--- src/rtl/lsu_pkg.sv ---
// Shared constants for the load/store unit: FSM state encoding and default widths.
package lsu_pkg;
   localparam int LSU_ADDR_W = 8;
   localparam int LSU_DATA_W = 8;

   localparam logic [1:0] ST_IDLE    = 2'd0;
   localparam logic [1:0] ST_ISSUE   = 2'd1;
   localparam logic [1:0] ST_CAPTURE = 2'd2;
   localparam logic [1:0] ST_RESP    = 2'd3;
endpackage

--- src/rtl/load_store_unit.sv ---
// Load/store unit: single-request master for the 256x8 data RAM, hides its 1-cycle read latency.
// Optional address bounds check enabled by defining LSU_BOUNDS_CHECK_EN.
module load_store_unit
   import lsu_pkg::*;
#(
   parameter int                ADDR_W     = LSU_ADDR_W,
   parameter int                DATA_W     = LSU_DATA_W,
   parameter logic [ADDR_W-1:0] ADDR_LIMIT = {ADDR_W{1'b1}}
) (
   input  logic              clk,
   input  logic              rst,
   input  logic              req_valid,
   output logic              req_ready,
   input  logic              req_we,
   input  logic [ADDR_W-1:0] req_addr,
   input  logic [DATA_W-1:0] req_wdata,
   output logic              rsp_valid,
   input  logic              rsp_ready,
   output logic [DATA_W-1:0] rsp_rdata,
   output logic              rsp_err,
   output logic              ram_wr_en,
   output logic [ADDR_W-1:0] ram_wr_addr,
   output logic [DATA_W-1:0] ram_wr_data,
   output logic              ram_rd_en,
   output logic [ADDR_W-1:0] ram_rd_addr,
   input  logic [DATA_W-1:0] ram_rd_data
);

   logic [1:0]        r_state;
   logic [1:0]        w_state_nxt;
   logic              r_we;
   logic              r_oob;
   logic              w_accept;
   logic              w_oob;

   logic              r_req_ready,   w_req_ready_nxt;
   logic              r_rsp_valid,   w_rsp_valid_nxt;
   logic [DATA_W-1:0] r_rsp_rdata,   w_rsp_rdata_nxt;
   logic              r_rsp_err,     w_rsp_err_nxt;
   logic              r_ram_wr_en,   w_ram_wr_en_nxt;
   logic [ADDR_W-1:0] r_ram_wr_addr, w_ram_wr_addr_nxt;
   logic [DATA_W-1:0] r_ram_wr_data, w_ram_wr_data_nxt;
   logic              r_ram_rd_en,   w_ram_rd_en_nxt;
   logic [ADDR_W-1:0] r_ram_rd_addr, w_ram_rd_addr_nxt;

   assign w_accept = req_valid && r_req_ready && (r_state == ST_IDLE);

`ifdef LSU_BOUNDS_CHECK_EN
   assign w_oob = (req_addr > ADDR_LIMIT);
`else
   // Limit is ignored in this build; the AND folds to constant 0.
   assign w_oob = 1'b0 & (req_addr > ADDR_LIMIT);
`endif

   // State register plus the request attributes latched at accept.
   always_ff @(posedge clk) begin
      if (rst) begin
         r_state <= ST_IDLE;
         r_we    <= 1'b0;
         r_oob   <= 1'b0;
      end else begin
         r_state <= w_state_nxt;
         if (w_accept) begin
            r_we  <= req_we;
            r_oob <= w_oob;
         end
      end
   end

   // Next-state logic.
   always_comb begin
      w_state_nxt = r_state;
      case (r_state)
         ST_IDLE: begin
            if (w_accept) w_state_nxt = ST_ISSUE;
            else          w_state_nxt = ST_IDLE;
         end
         ST_ISSUE: begin
            if (r_we || r_oob) w_state_nxt = ST_RESP;
            else               w_state_nxt = ST_CAPTURE;
         end
         ST_CAPTURE: w_state_nxt = ST_RESP;
         ST_RESP: begin
            if (rsp_ready) w_state_nxt = ST_IDLE;
            else           w_state_nxt = ST_RESP;
         end
         default: w_state_nxt = ST_IDLE;
      endcase
   end

   // Output logic: next values of the registered outputs. Strobes are launched at
   // the accept edge so they are visible during ISSUE.
   always_comb begin
      w_req_ready_nxt   = r_req_ready;
      w_rsp_valid_nxt   = r_rsp_valid;
      w_rsp_rdata_nxt   = r_rsp_rdata;
      w_rsp_err_nxt     = r_rsp_err;
      w_ram_wr_en_nxt   = 1'b0;
      w_ram_wr_addr_nxt = r_ram_wr_addr;
      w_ram_wr_data_nxt = r_ram_wr_data;
      w_ram_rd_en_nxt   = 1'b0;
      w_ram_rd_addr_nxt = r_ram_rd_addr;
      case (r_state)
         ST_IDLE: begin
            if (w_accept) begin
               w_req_ready_nxt = 1'b0;
               if (w_oob) begin
                  w_ram_wr_en_nxt = 1'b0;
               end else if (req_we) begin
                  w_ram_wr_en_nxt   = 1'b1;
                  w_ram_wr_addr_nxt = req_addr;
                  w_ram_wr_data_nxt = req_wdata;
               end else begin
                  w_ram_rd_en_nxt   = 1'b1;
                  w_ram_rd_addr_nxt = req_addr;
               end
            end else begin
               w_req_ready_nxt = r_req_ready;
            end
         end
         ST_ISSUE: begin
            if (r_we || r_oob) begin
               w_rsp_valid_nxt = 1'b1;
               w_rsp_rdata_nxt = {DATA_W{1'b0}};
               w_rsp_err_nxt   = r_oob;
            end else begin
               w_rsp_valid_nxt = r_rsp_valid;
            end
         end
         ST_CAPTURE: begin
            w_rsp_valid_nxt = 1'b1;
            w_rsp_rdata_nxt = ram_rd_data;
            w_rsp_err_nxt   = 1'b0;
         end
         ST_RESP: begin
            if (rsp_ready) begin
               w_rsp_valid_nxt = 1'b0;
               w_req_ready_nxt = 1'b1;
            end else begin
               w_rsp_valid_nxt = 1'b1;
            end
         end
         default: begin
            w_rsp_valid_nxt = 1'b0;
            w_req_ready_nxt = 1'b1;
         end
      endcase
   end

   // Output registers.
   always_ff @(posedge clk) begin
      if (rst) begin
         r_req_ready   <= 1'b1;
         r_rsp_valid   <= 1'b0;
         r_rsp_rdata   <= {DATA_W{1'b0}};
         r_rsp_err     <= 1'b0;
         r_ram_wr_en   <= 1'b0;
         r_ram_wr_addr <= {ADDR_W{1'b0}};
         r_ram_wr_data <= {DATA_W{1'b0}};
         r_ram_rd_en   <= 1'b0;
         r_ram_rd_addr <= {ADDR_W{1'b0}};
      end else begin
         r_req_ready   <= w_req_ready_nxt;
         r_rsp_valid   <= w_rsp_valid_nxt;
         r_rsp_rdata   <= w_rsp_rdata_nxt;
         r_rsp_err     <= w_rsp_err_nxt;
         r_ram_wr_en   <= w_ram_wr_en_nxt;
         r_ram_wr_addr <= w_ram_wr_addr_nxt;
         r_ram_wr_data <= w_ram_wr_data_nxt;
         r_ram_rd_en   <= w_ram_rd_en_nxt;
         r_ram_rd_addr <= w_ram_rd_addr_nxt;
      end
   end

   assign req_ready   = r_req_ready;
   assign rsp_valid   = r_rsp_valid;
   assign rsp_rdata   = r_rsp_rdata;
   assign rsp_err     = r_rsp_err;
   assign ram_wr_en   = r_ram_wr_en;
   assign ram_wr_addr = r_ram_wr_addr;
   assign ram_wr_data = r_ram_wr_data;
   assign ram_rd_en   = r_ram_rd_en;
   assign ram_rd_addr = r_ram_rd_addr;

endmodule
--- config.mk ---
export PLATFORM = ihp-sg13g2
export DESIGN_NAME = load_store_unit
export DESIGN_NICKNAME = d
export VERILOG_FILES = /design/src/rtl/lsu_pkg.sv /design/src/rtl/load_store_unit.sv
export SDC_FILE = /design/constraint.sdc
export NUM_CORES = 1
export LEC_CHECK = 0
export BUFFER_PORTS_ARGS = -buffer_cell sg13g2_buf_2
export CAP_MARGIN = 40
export CORE_UTILIZATION = 48
export CTS_CLUSTER_SIZE = 4
export DETAILED_ROUTE_END_ITERATION = 8
export PLACE_DENSITY = 0.86
export SETUP_SLACK_MARGIN = 0.2
export SLEW_MARGIN = 10
export SYNTH_ARGS = -nofsm -noshare
export SYNTH_HDL_FRONTEND = slang
export SYNTH_SLANG_ARGS = --single-unit
--- constraint.sdc ---
create_clock -name clk -period 1.2 [get_ports clk]
set_input_delay 0.24 -clock clk [delete_from_list [all_inputs] [get_ports clk]]
set_output_delay 0.24 -clock clk [all_outputs]
set_load 0.01 [all_outputs]
Word level (Yosys, flattened, before mapping)
Index checks and enable logic that the tools add are counted.
W data, S select, Z words.
Cells by class
  mux-type cells: 16
  reduce and logical (&&, ||, !) cells: 12
  equality and inequality tests: 6
  bitwise logic cells: 3
Operators with widths (number)
  $pmux W8 S2: 1
  $mux W1: 9
  $reduce_and A3 Y1: 3
  $mux W8: 1
  $pmux W2 S4: 1
  $ne A2 B2 Y1 const B: 3
  $eq A2 B2 Y1 const B: 2
  $pmux W1 S2: 2
  $reduce_and A2 Y1: 2
  $reduce_bool A2 Y1: 2
  $not A1 Y1: 3
  $pmux W1 S3: 1
  $reduce_bool A3 Y1: 1
  $reduce_or A3 Y1: 1
  $eq A2 B1 Y1 const B: 1
  $logic_and A1 B1 Y1: 2
  $logic_not A2 Y1: 1
  $mux W2: 1
Word-level totals
  flip-flop bits (word level): 40
  input bits: 29

Depth between registers and ports, before layout
Gate-level depths: netlist of the first run.
  depth after elaboration: 4
  gate-level depth with buffers: 6
  depth with buffers taken out: 3

Worst setup path after synthesis of the first run
No wires, ideal clock.
  path type: flip-flop to flip-flop
  from: register r_req_ready, in the netlist req_ready
  to: register r_ram_wr_addr[0], in the netlist ram_wr_addr[0]
  path slack: 0.217 ns
  data arrival time: 0.862 ns
  stages on the path, launching flop included: 7
  data required time: 1.078 ns
  period minus slack after synthesis: 0.983 ns
  path through: dfrbpq_1 > and2_2 > buf_8 > and3_1 > buf_8 > buf_16 > mux2_1
On the way
  longest elaborated chain between the ends: 3
Ends and longest elaborated chain
  start, declared: line load_store_unit.sv:36  | logic r_req_ready, w_req_ready_nxt;
  start signal, assigned: line load_store_unit.sv:163  | r_req_ready <= w_req_ready_nxt;
  $logic_and A1 B1 Y1 (2 in a row): line load_store_unit.sv:46  | assign w_accept = req_valid && r_req_ready && (r_state == ST_IDLE);
  $reduce_and A3 Y1 (no line)
  end signal, assigned: line load_store_unit.sv:158  | r_ram_wr_addr <= {ADDR_W{1'b0}};
  end signal, assigned: line load_store_unit.sv:168  | r_ram_wr_addr <= w_ram_wr_addr_nxt;
  end, declared: line load_store_unit.sv:41  | logic [ADDR_W-1:0] r_ram_wr_addr, w_ram_wr_addr_nxt;
Every way passes these cells.
A chain may end at the register's enable or synchronous reset.

Worst setup path after layout of the first run
  from: register r_req_ready, in the netlist req_ready
  to: register r_ram_wr_addr[5], in the netlist ram_wr_addr[5]
Same word-level chain as after synthesis.

==> reports/metrics.cfg, run 1 <==
[floorplanning]
die_h_microns=118.8
fp.dieArea_sq_um=14110
die_w_microns=118.8
row_count=21
tap_cells=0
core_sq_um=6630
initial_core_util_pct=50.82
io_pins=66

[setup_path]
reg2reg_setup_slack_ns=0.26
worst-path-buf-inv=1
cp-endpoint=ram_wr_addr[5]
path_cells=and2_2 > and3_1 > buf_2 > mux2_1
start_kind=flop
critPathSlowestCell=dfrbpq_1
path_class=reg2reg
path_depth=4
critical-path-top-delay-family=simple AND/OR/NAND/NOR gates
r2r-start=req_ready
critPathMaxFanout=6
r2r_cells=4
cp.required_ns=1.31
crit_path_max_incr_delay_ns=0.22
arrival_ns=1.05
cp-startpoint=req_ready
cp-end-kind=flop
reg2reg_to=ram_wr_addr[5]

[clock_network]
postCtsSetupRepairBufs=0
h-tree-depth=3
cts_tree=built
clock_path_buffers=2
cts.sinks=39
insertion_delay_ns=0.23
path_clk_slew_ns=0.04
cts_root_buf=buf_4
numCtsBuffers=9

[cells_and_area]
fillCellCount=361
ff_latch_area_sq_um=1911
syn_to_final_growth_pct=27.89
nets=323
final_common_cell=buf_2
final_cell_mix=buf_2, dfrbpq_1, tiehi
multi_input_area_sq_um=1250
drive_gt1_share_pct=27.99
antenna_cells=0
fin_cells=293

[synthesis]
synth_cell_types=25
yosysSeqAreaShare_pct=56.70
ys_ff_latch=39
synth_area_sq_um=3369
avgSynthCellArea_sq_um=19.04
yosys_warnings=1
synthCells=177

[sta]
report.final.slew_viol_count=0
final.min_clock_period_ns=0.9405
relSlewSlack_pct=91.19
worst_slew_pin_slew_ns=0.2208
layout_setup_ws_ns=0.2595
final-setup-viol-count=0
hold_viol_final=0
fmax_mhz=1063
finalClockSkew_ns=0.004370
grt_setup_unrepaired=yes
fin_crit_sh_pct=78.38
tns_ns=0
drv_fanout=0

[grt]
antenna_found_initial=0
grt_remaining_overflow=0
grt_max_degree=9
grt_first_pass_wirelength_mm=10.16
track_usage_pct=6.711
grt_pass1_vias=1594

[min_path]
hold_class=in2reg

[placement]
placed_cells=283
gp_congestion=0.5040
dp_slack_ns=0.1052
port_buffers=64
place_hpwl_mm=5.272

[power]
powerDensity_nw_per_um2=673.5
peakVddDrop_v=0.003362
swShare_pct=18.28
power_frac_comb_pct=13.9
p_int_mw=2.371
p_leak_nw=162.1
power.share.clock_pct=19.4
seq_power_share_pct=66.8
p_sw_mw=0.5305

[job]
maxCapViolations=0

[detailed_routing]
drc=0
viasPerCell=4.949
wl_per_cell_microns=22.00
wl_mm=6.447
ant_nets=0
drtPass1Iterations=4
drtIter0Drc=51
vias=1450

[run_status]
status=finished clean

==> layer usage <==
layer   GRT usage (%)  wire, microns
Metal5              0              0
Metal4              0             55
Metal3          9.821           2674
Metal2          18.03           3717
==> state kept, by name, indices dropped and copies added, names as in the netlist <==
| signal | flops |
|---|---|
| ram_rd_addr | 8 |
| ram_rd_en | 1 |
| ram_wr_addr | 8 |
| r_we | 1 |
| rsp_rdata | 8 |
| ram_wr_en | 1 |
| rsp_valid | 1 |
| r_state | 2 |
| req_ready | 1 |
| ram_wr_data | 8 |
==> worst register-to-register path: cells and delay by family (launching register included) <==
kind / cells / stage delay, ns
and+or+nand+nor: 2 / 0.30
DFF: 1 / 0.22
muxes: 1 / 0.17
buffers and inverters: 1 / 0.14
==> synthesized netlist by cell type, drive strengths merged <==
cell type  number  area share [%]
tielo           1            0.22
tiehi           1            0.22
nor2b          34             9.3
nand2          10             2.2
inv             1            0.16
o21ai          10             2.7
nor3            9             2.4
nor2           21             4.7
dfrbpq         39              57
nand2b          2            0.54
or2             1            0.27
and3            1            0.38
a221oi          2            0.86
and2            4             1.1
a21oi           3            0.81
nor4            1            0.65
buf            13             5.6
nand4           8             2.6
mux2           16             8.6
==> power groups by stage <==
stage	Clock [mW]	Combinational, mW	Sequential (mW)
after global routing	0.636	0.444	1.95
after CTS	0.576	0.400	1.94
final	0.562	0.402	1.94
after floorplan	0	0.260	1.97
after detailed placement	0	0.397	1.96
after global placement	0	0.389	1.95
==> worst min-delay path by stage <==
| stage | start | end | slack, ns | cells after the start |
|---|---|---|---|---|
| 6_report | req_addr[0] | ram_rd_addr[0] | 0.19 | 3 |
| 5_1_grt | ram_rd_data[2] | rsp_rdata[2] | 0.17 | 3 |
| 4_1_cts | req_addr[0] | ram_rd_addr[0] | 0.18 | 3 |
| 3_5_place_dp | ram_rd_addr[0] | ram_rd_addr[0] | 0.29 | 2 |
| 3_3_place_gp | ram_rd_addr[0] | ram_rd_addr[0] | 0.28 | 2 |
| 2_1_floorplan | r_we | r_we | 0.28 | 2 |
==> cells by family after synthesis <==
kind of cell	Yosys count	share of synthesized area (%)
and+or+nand+nor	91	24.12
other	2	0.4308
muxes	16	8.616
AOI/OAI and AO/OA	15	4.362
buffers and inverters	14	5.762
DFF	39	56.70
==> stage by stage <==
stage	hold WS (ns)	utilization (%)	total power, mW	instance area (sq um)
after floorplan	0.2754	-	2.232	3645
after global placement	0.2837	62.75	2.343	4160
after detailed placement	0.2867	62.75	2.356	4160
after CTS	0.1850	64.83	2.914	4298
after global routing	0.1713	65.00	3.026	4309
final	0.1895	65.00	2.902	4309
==> area by class of cell <==
type / instances / share of cell area (%)
Sequential cell: 39 / 44.34
Multi-Input combinational cell: 122 / 29.01
Timing Repair Buffer: 81 / 16.63
Tie cell: 40 / 6.737
Clock buffer: 9 / 3.032
Clock inverter: 1 / 0.1263
Inverter: 1 / 0.1263
==> repair_timing <==
action | in CTS | in global routing
hold buffers | 0 | 0
setup endpoints to repair | 7 | 25
pin swaps | 0 | 0
resized for setup | 1 | 4
cloned | 0 | 0
Note: power is estimated with default switching activity, not from simulation.
==> run 2, diff against run 1 <==
--- a/config.mk
+++ b/config.mk
@@ -7,7 +7,7 @@
 export LEC_CHECK = 0
 export BUFFER_PORTS_ARGS = -buffer_cell sg13g2_buf_2
 export CAP_MARGIN = 40
-export CORE_UTILIZATION = 48
+export CORE_UTILIZATION = 46
 export CTS_CLUSTER_SIZE = 4
 export DETAILED_ROUTE_END_ITERATION = 8
 export PLACE_DENSITY = 0.86
==> constraint.sdc (replaced) <==
create_clock -name clk -period 0.8 [get_ports clk]
set_input_delay 0.16 -clock clk [delete_from_list [all_inputs] [get_ports clk]]
set_output_delay 0.16 -clock clk [all_outputs]
set_load 0.01 [all_outputs]
==> run 2 against run 1 <==
  * The flow now finishes with violations (negative setup slack)
  * Clock-buffer cell count rose by 6
  * Setup slack lost 0.33 ns
  * Non-clock buffer count is 59 higher
  * Utilization is 12 points higher
  * Routed wire length rose by 21%
  * Worst hold slack got worse by 0.075 ns
  * Register-to-register slack got worse by 0.33 ns
  * Clock skew up 0.0029 ns
  * Clock power is 73% higher
  * Sequential power is 52% higher
  * Critical path depth unchanged
  * Die area up 3.1%
==> reports/metrics.cfg, run 2 (same netlist as run 1, synthesis figures left out) <==
[run_status]
status=finished, violations left
violations=negative setup slack

[detailed_routing]
wl_per_cell_microns=21.87  ; -0.60%
vias=1723  ; +19%
wl_mm=7.830  ; +21%
viasPerCell=4.813  ; -2.7%
drc=0  ; unchanged
drtPass1Iterations=4  ; unchanged
ant_nets=0  ; unchanged
drtIter0Drc=112  ; +120%

[placement]
placed_cells=294  ; +3.9%
dp_slack_ns=-0.1472  ; -0.2524 ns
port_buffers=64  ; unchanged
gp_congestion=0.5059  ; +0.38%
place_hpwl_mm=5.438  ; +3.1%
place_area_sq_um=4353  ; +4.6%

[floorplanning]
core_sq_um=7065  ; +6.6%
fp.dieArea_sq_um=14540  ; +3.1%
initial_core_util_pct=47.69  ; -3.1 points
die_h_microns=120.6  ; +1.5%
row_count=22  ; +4.8%
die_w_microns=120.6  ; +1.5%
io_pins=66  ; unchanged
tap_cells=0  ; unchanged

[grt]
antenna_found_initial=0  ; unchanged
grt_pass1_vias=1738  ; +9.0%
track_usage_pct=7.229  ; +0.52 points
grt_remaining_overflow=0  ; unchanged
grt_first_pass_wirelength_mm=11.39  ; +12%
grt_max_degree=9  ; unchanged

[sta]
report.final.slew_viol_count=0  ; unchanged
final-setup-viol-count=33  ; +33
relSlewSlack_pct=91.50  ; +0.31 points
layout_setup_ws_ns=-0.07294  ; -0.3324 ns
fin_crit_sh_pct=109.1  ; +31 points
hold_viol_final=0  ; unchanged
final.min_clock_period_ns=0.8729  ; -0.06761 ns
worst_slew_pin_slew_ns=0.2130  ; -0.007768 ns
drv_fanout=0  ; unchanged
finalClockSkew_ns=0.007307  ; +0.002937 ns
fmax_mhz=1146  ; +7.7%
grt_setup_unrepaired=yes

[job]
maxCapViolations=0  ; unchanged

[setup_path]
cp-end-kind=flop
path_class=reg2reg
start_kind=flop
arrival_ns=0.98  ; -0.07 ns
critPathMaxFanout=8  ; +2
cp.required_ns=0.90  ; -0.41 ns

[clock_network]
cts_tree=built
numCtsBuffers=9  ; unchanged
clock_path_buffers=2  ; unchanged
path_clk_slew_ns=0.05  ; about the same
cts_root_buf=buf_4
h-tree-depth=3  ; unchanged
hold_buffers=0  ; unchanged
cts.sinks=39  ; unchanged
insertion_delay_ns=0.22  ; about the same

[min_path]
hold_class=in2reg

[cells_and_area]
final_cell_mix=buf_1, buf_2, tiehi
fin_cells=358  ; +22%
post-route-util_pct=76.78  ; +12 points
fillCellCount=286  ; -21%
nets=382  ; +18%
stdcell_area_sq_um=5425  ; +26%
final_common_cell=buf_1
drive_gt1_share_pct=38.55  ; +11 points
syn_to_final_growth_pct=61.01
antenna_cells=0  ; unchanged

[power]
peakVddDrop_v=0.008271  ; +150%
powerDensity_nw_per_um2=915.4  ; +36%
p_leak_nw=156.2  ; -3.6%

## run 2: area by class of cell
class	count	area (sq um)	area share (%)
Clock buffer	15	174.2	3.211
Sequential cell	39	1943	35.82
Clock inverter	1	5.443	0.1003
Inverter	1	5.443	0.1003
Timing Repair Buffer	140	1678	30.94
Multi-Input combinational cell	122	1328	24.48
Tie cell	40	290.3	5.351
## run 2: final timing paths
path | startpoint | to | slack [ns] | cells after the start
hold / removal | req_addr[6] | ram_rd_addr[6] | 0.11 | 3
setup reg to reg | req_ready | ram_wr_addr[6] | -0.07 | 4
hold reg to reg | ram_rd_addr[1] | ram_rd_addr[1] | 0.33 | 2
setup / recovery | req_ready | ram_wr_addr[6] | -0.07 | 4
## run 2: stage by stage
stage                     hold WS (ns)  total power [mW]  setup TNS [ns]
after floorplan                 0.2607             3.376          -1.825
after global placement          0.2881             3.591          -2.195
after detailed placement        0.2961             3.610          -2.723
after CTS                       0.1031             4.831          -1.438
after global routing            0.1066             5.160          -3.232
final                           0.1140             4.966          -1.498
## run 2: critical path, cell delays in order (launching register included)
cell	delay, ns
dfrbpq_2	0.20
and2_2	0.10
and3_2	0.18
buf_8	0.11
mux2_1	0.16
## run 2: timing repair
| action | CTS | global route |
|---|---|---|
| resized for setup | 42 | 29 |
| gates cloned | 0 | 0 |
| setup endpoints to repair | 75 | 75 |
| pin swaps | 7 | 7 |
| setup buffers | 33 | 15 |
## run 2: metal layers
metal | part of all wire [%] | wire (microns) | global-route usage [%]
Metal3 | 39 | 3066 | 10.23
Metal4 | 3.0 | 236 | 0.1970
Metal2 | 58 | 4528 | 19.63
Metal5 | 0 | 0 | 0
## run 2: power by group
group	internal, mW	switching, mW
combinational	0.634	0.421
clock	0.500	0.474
sequential	2.87	0.0680
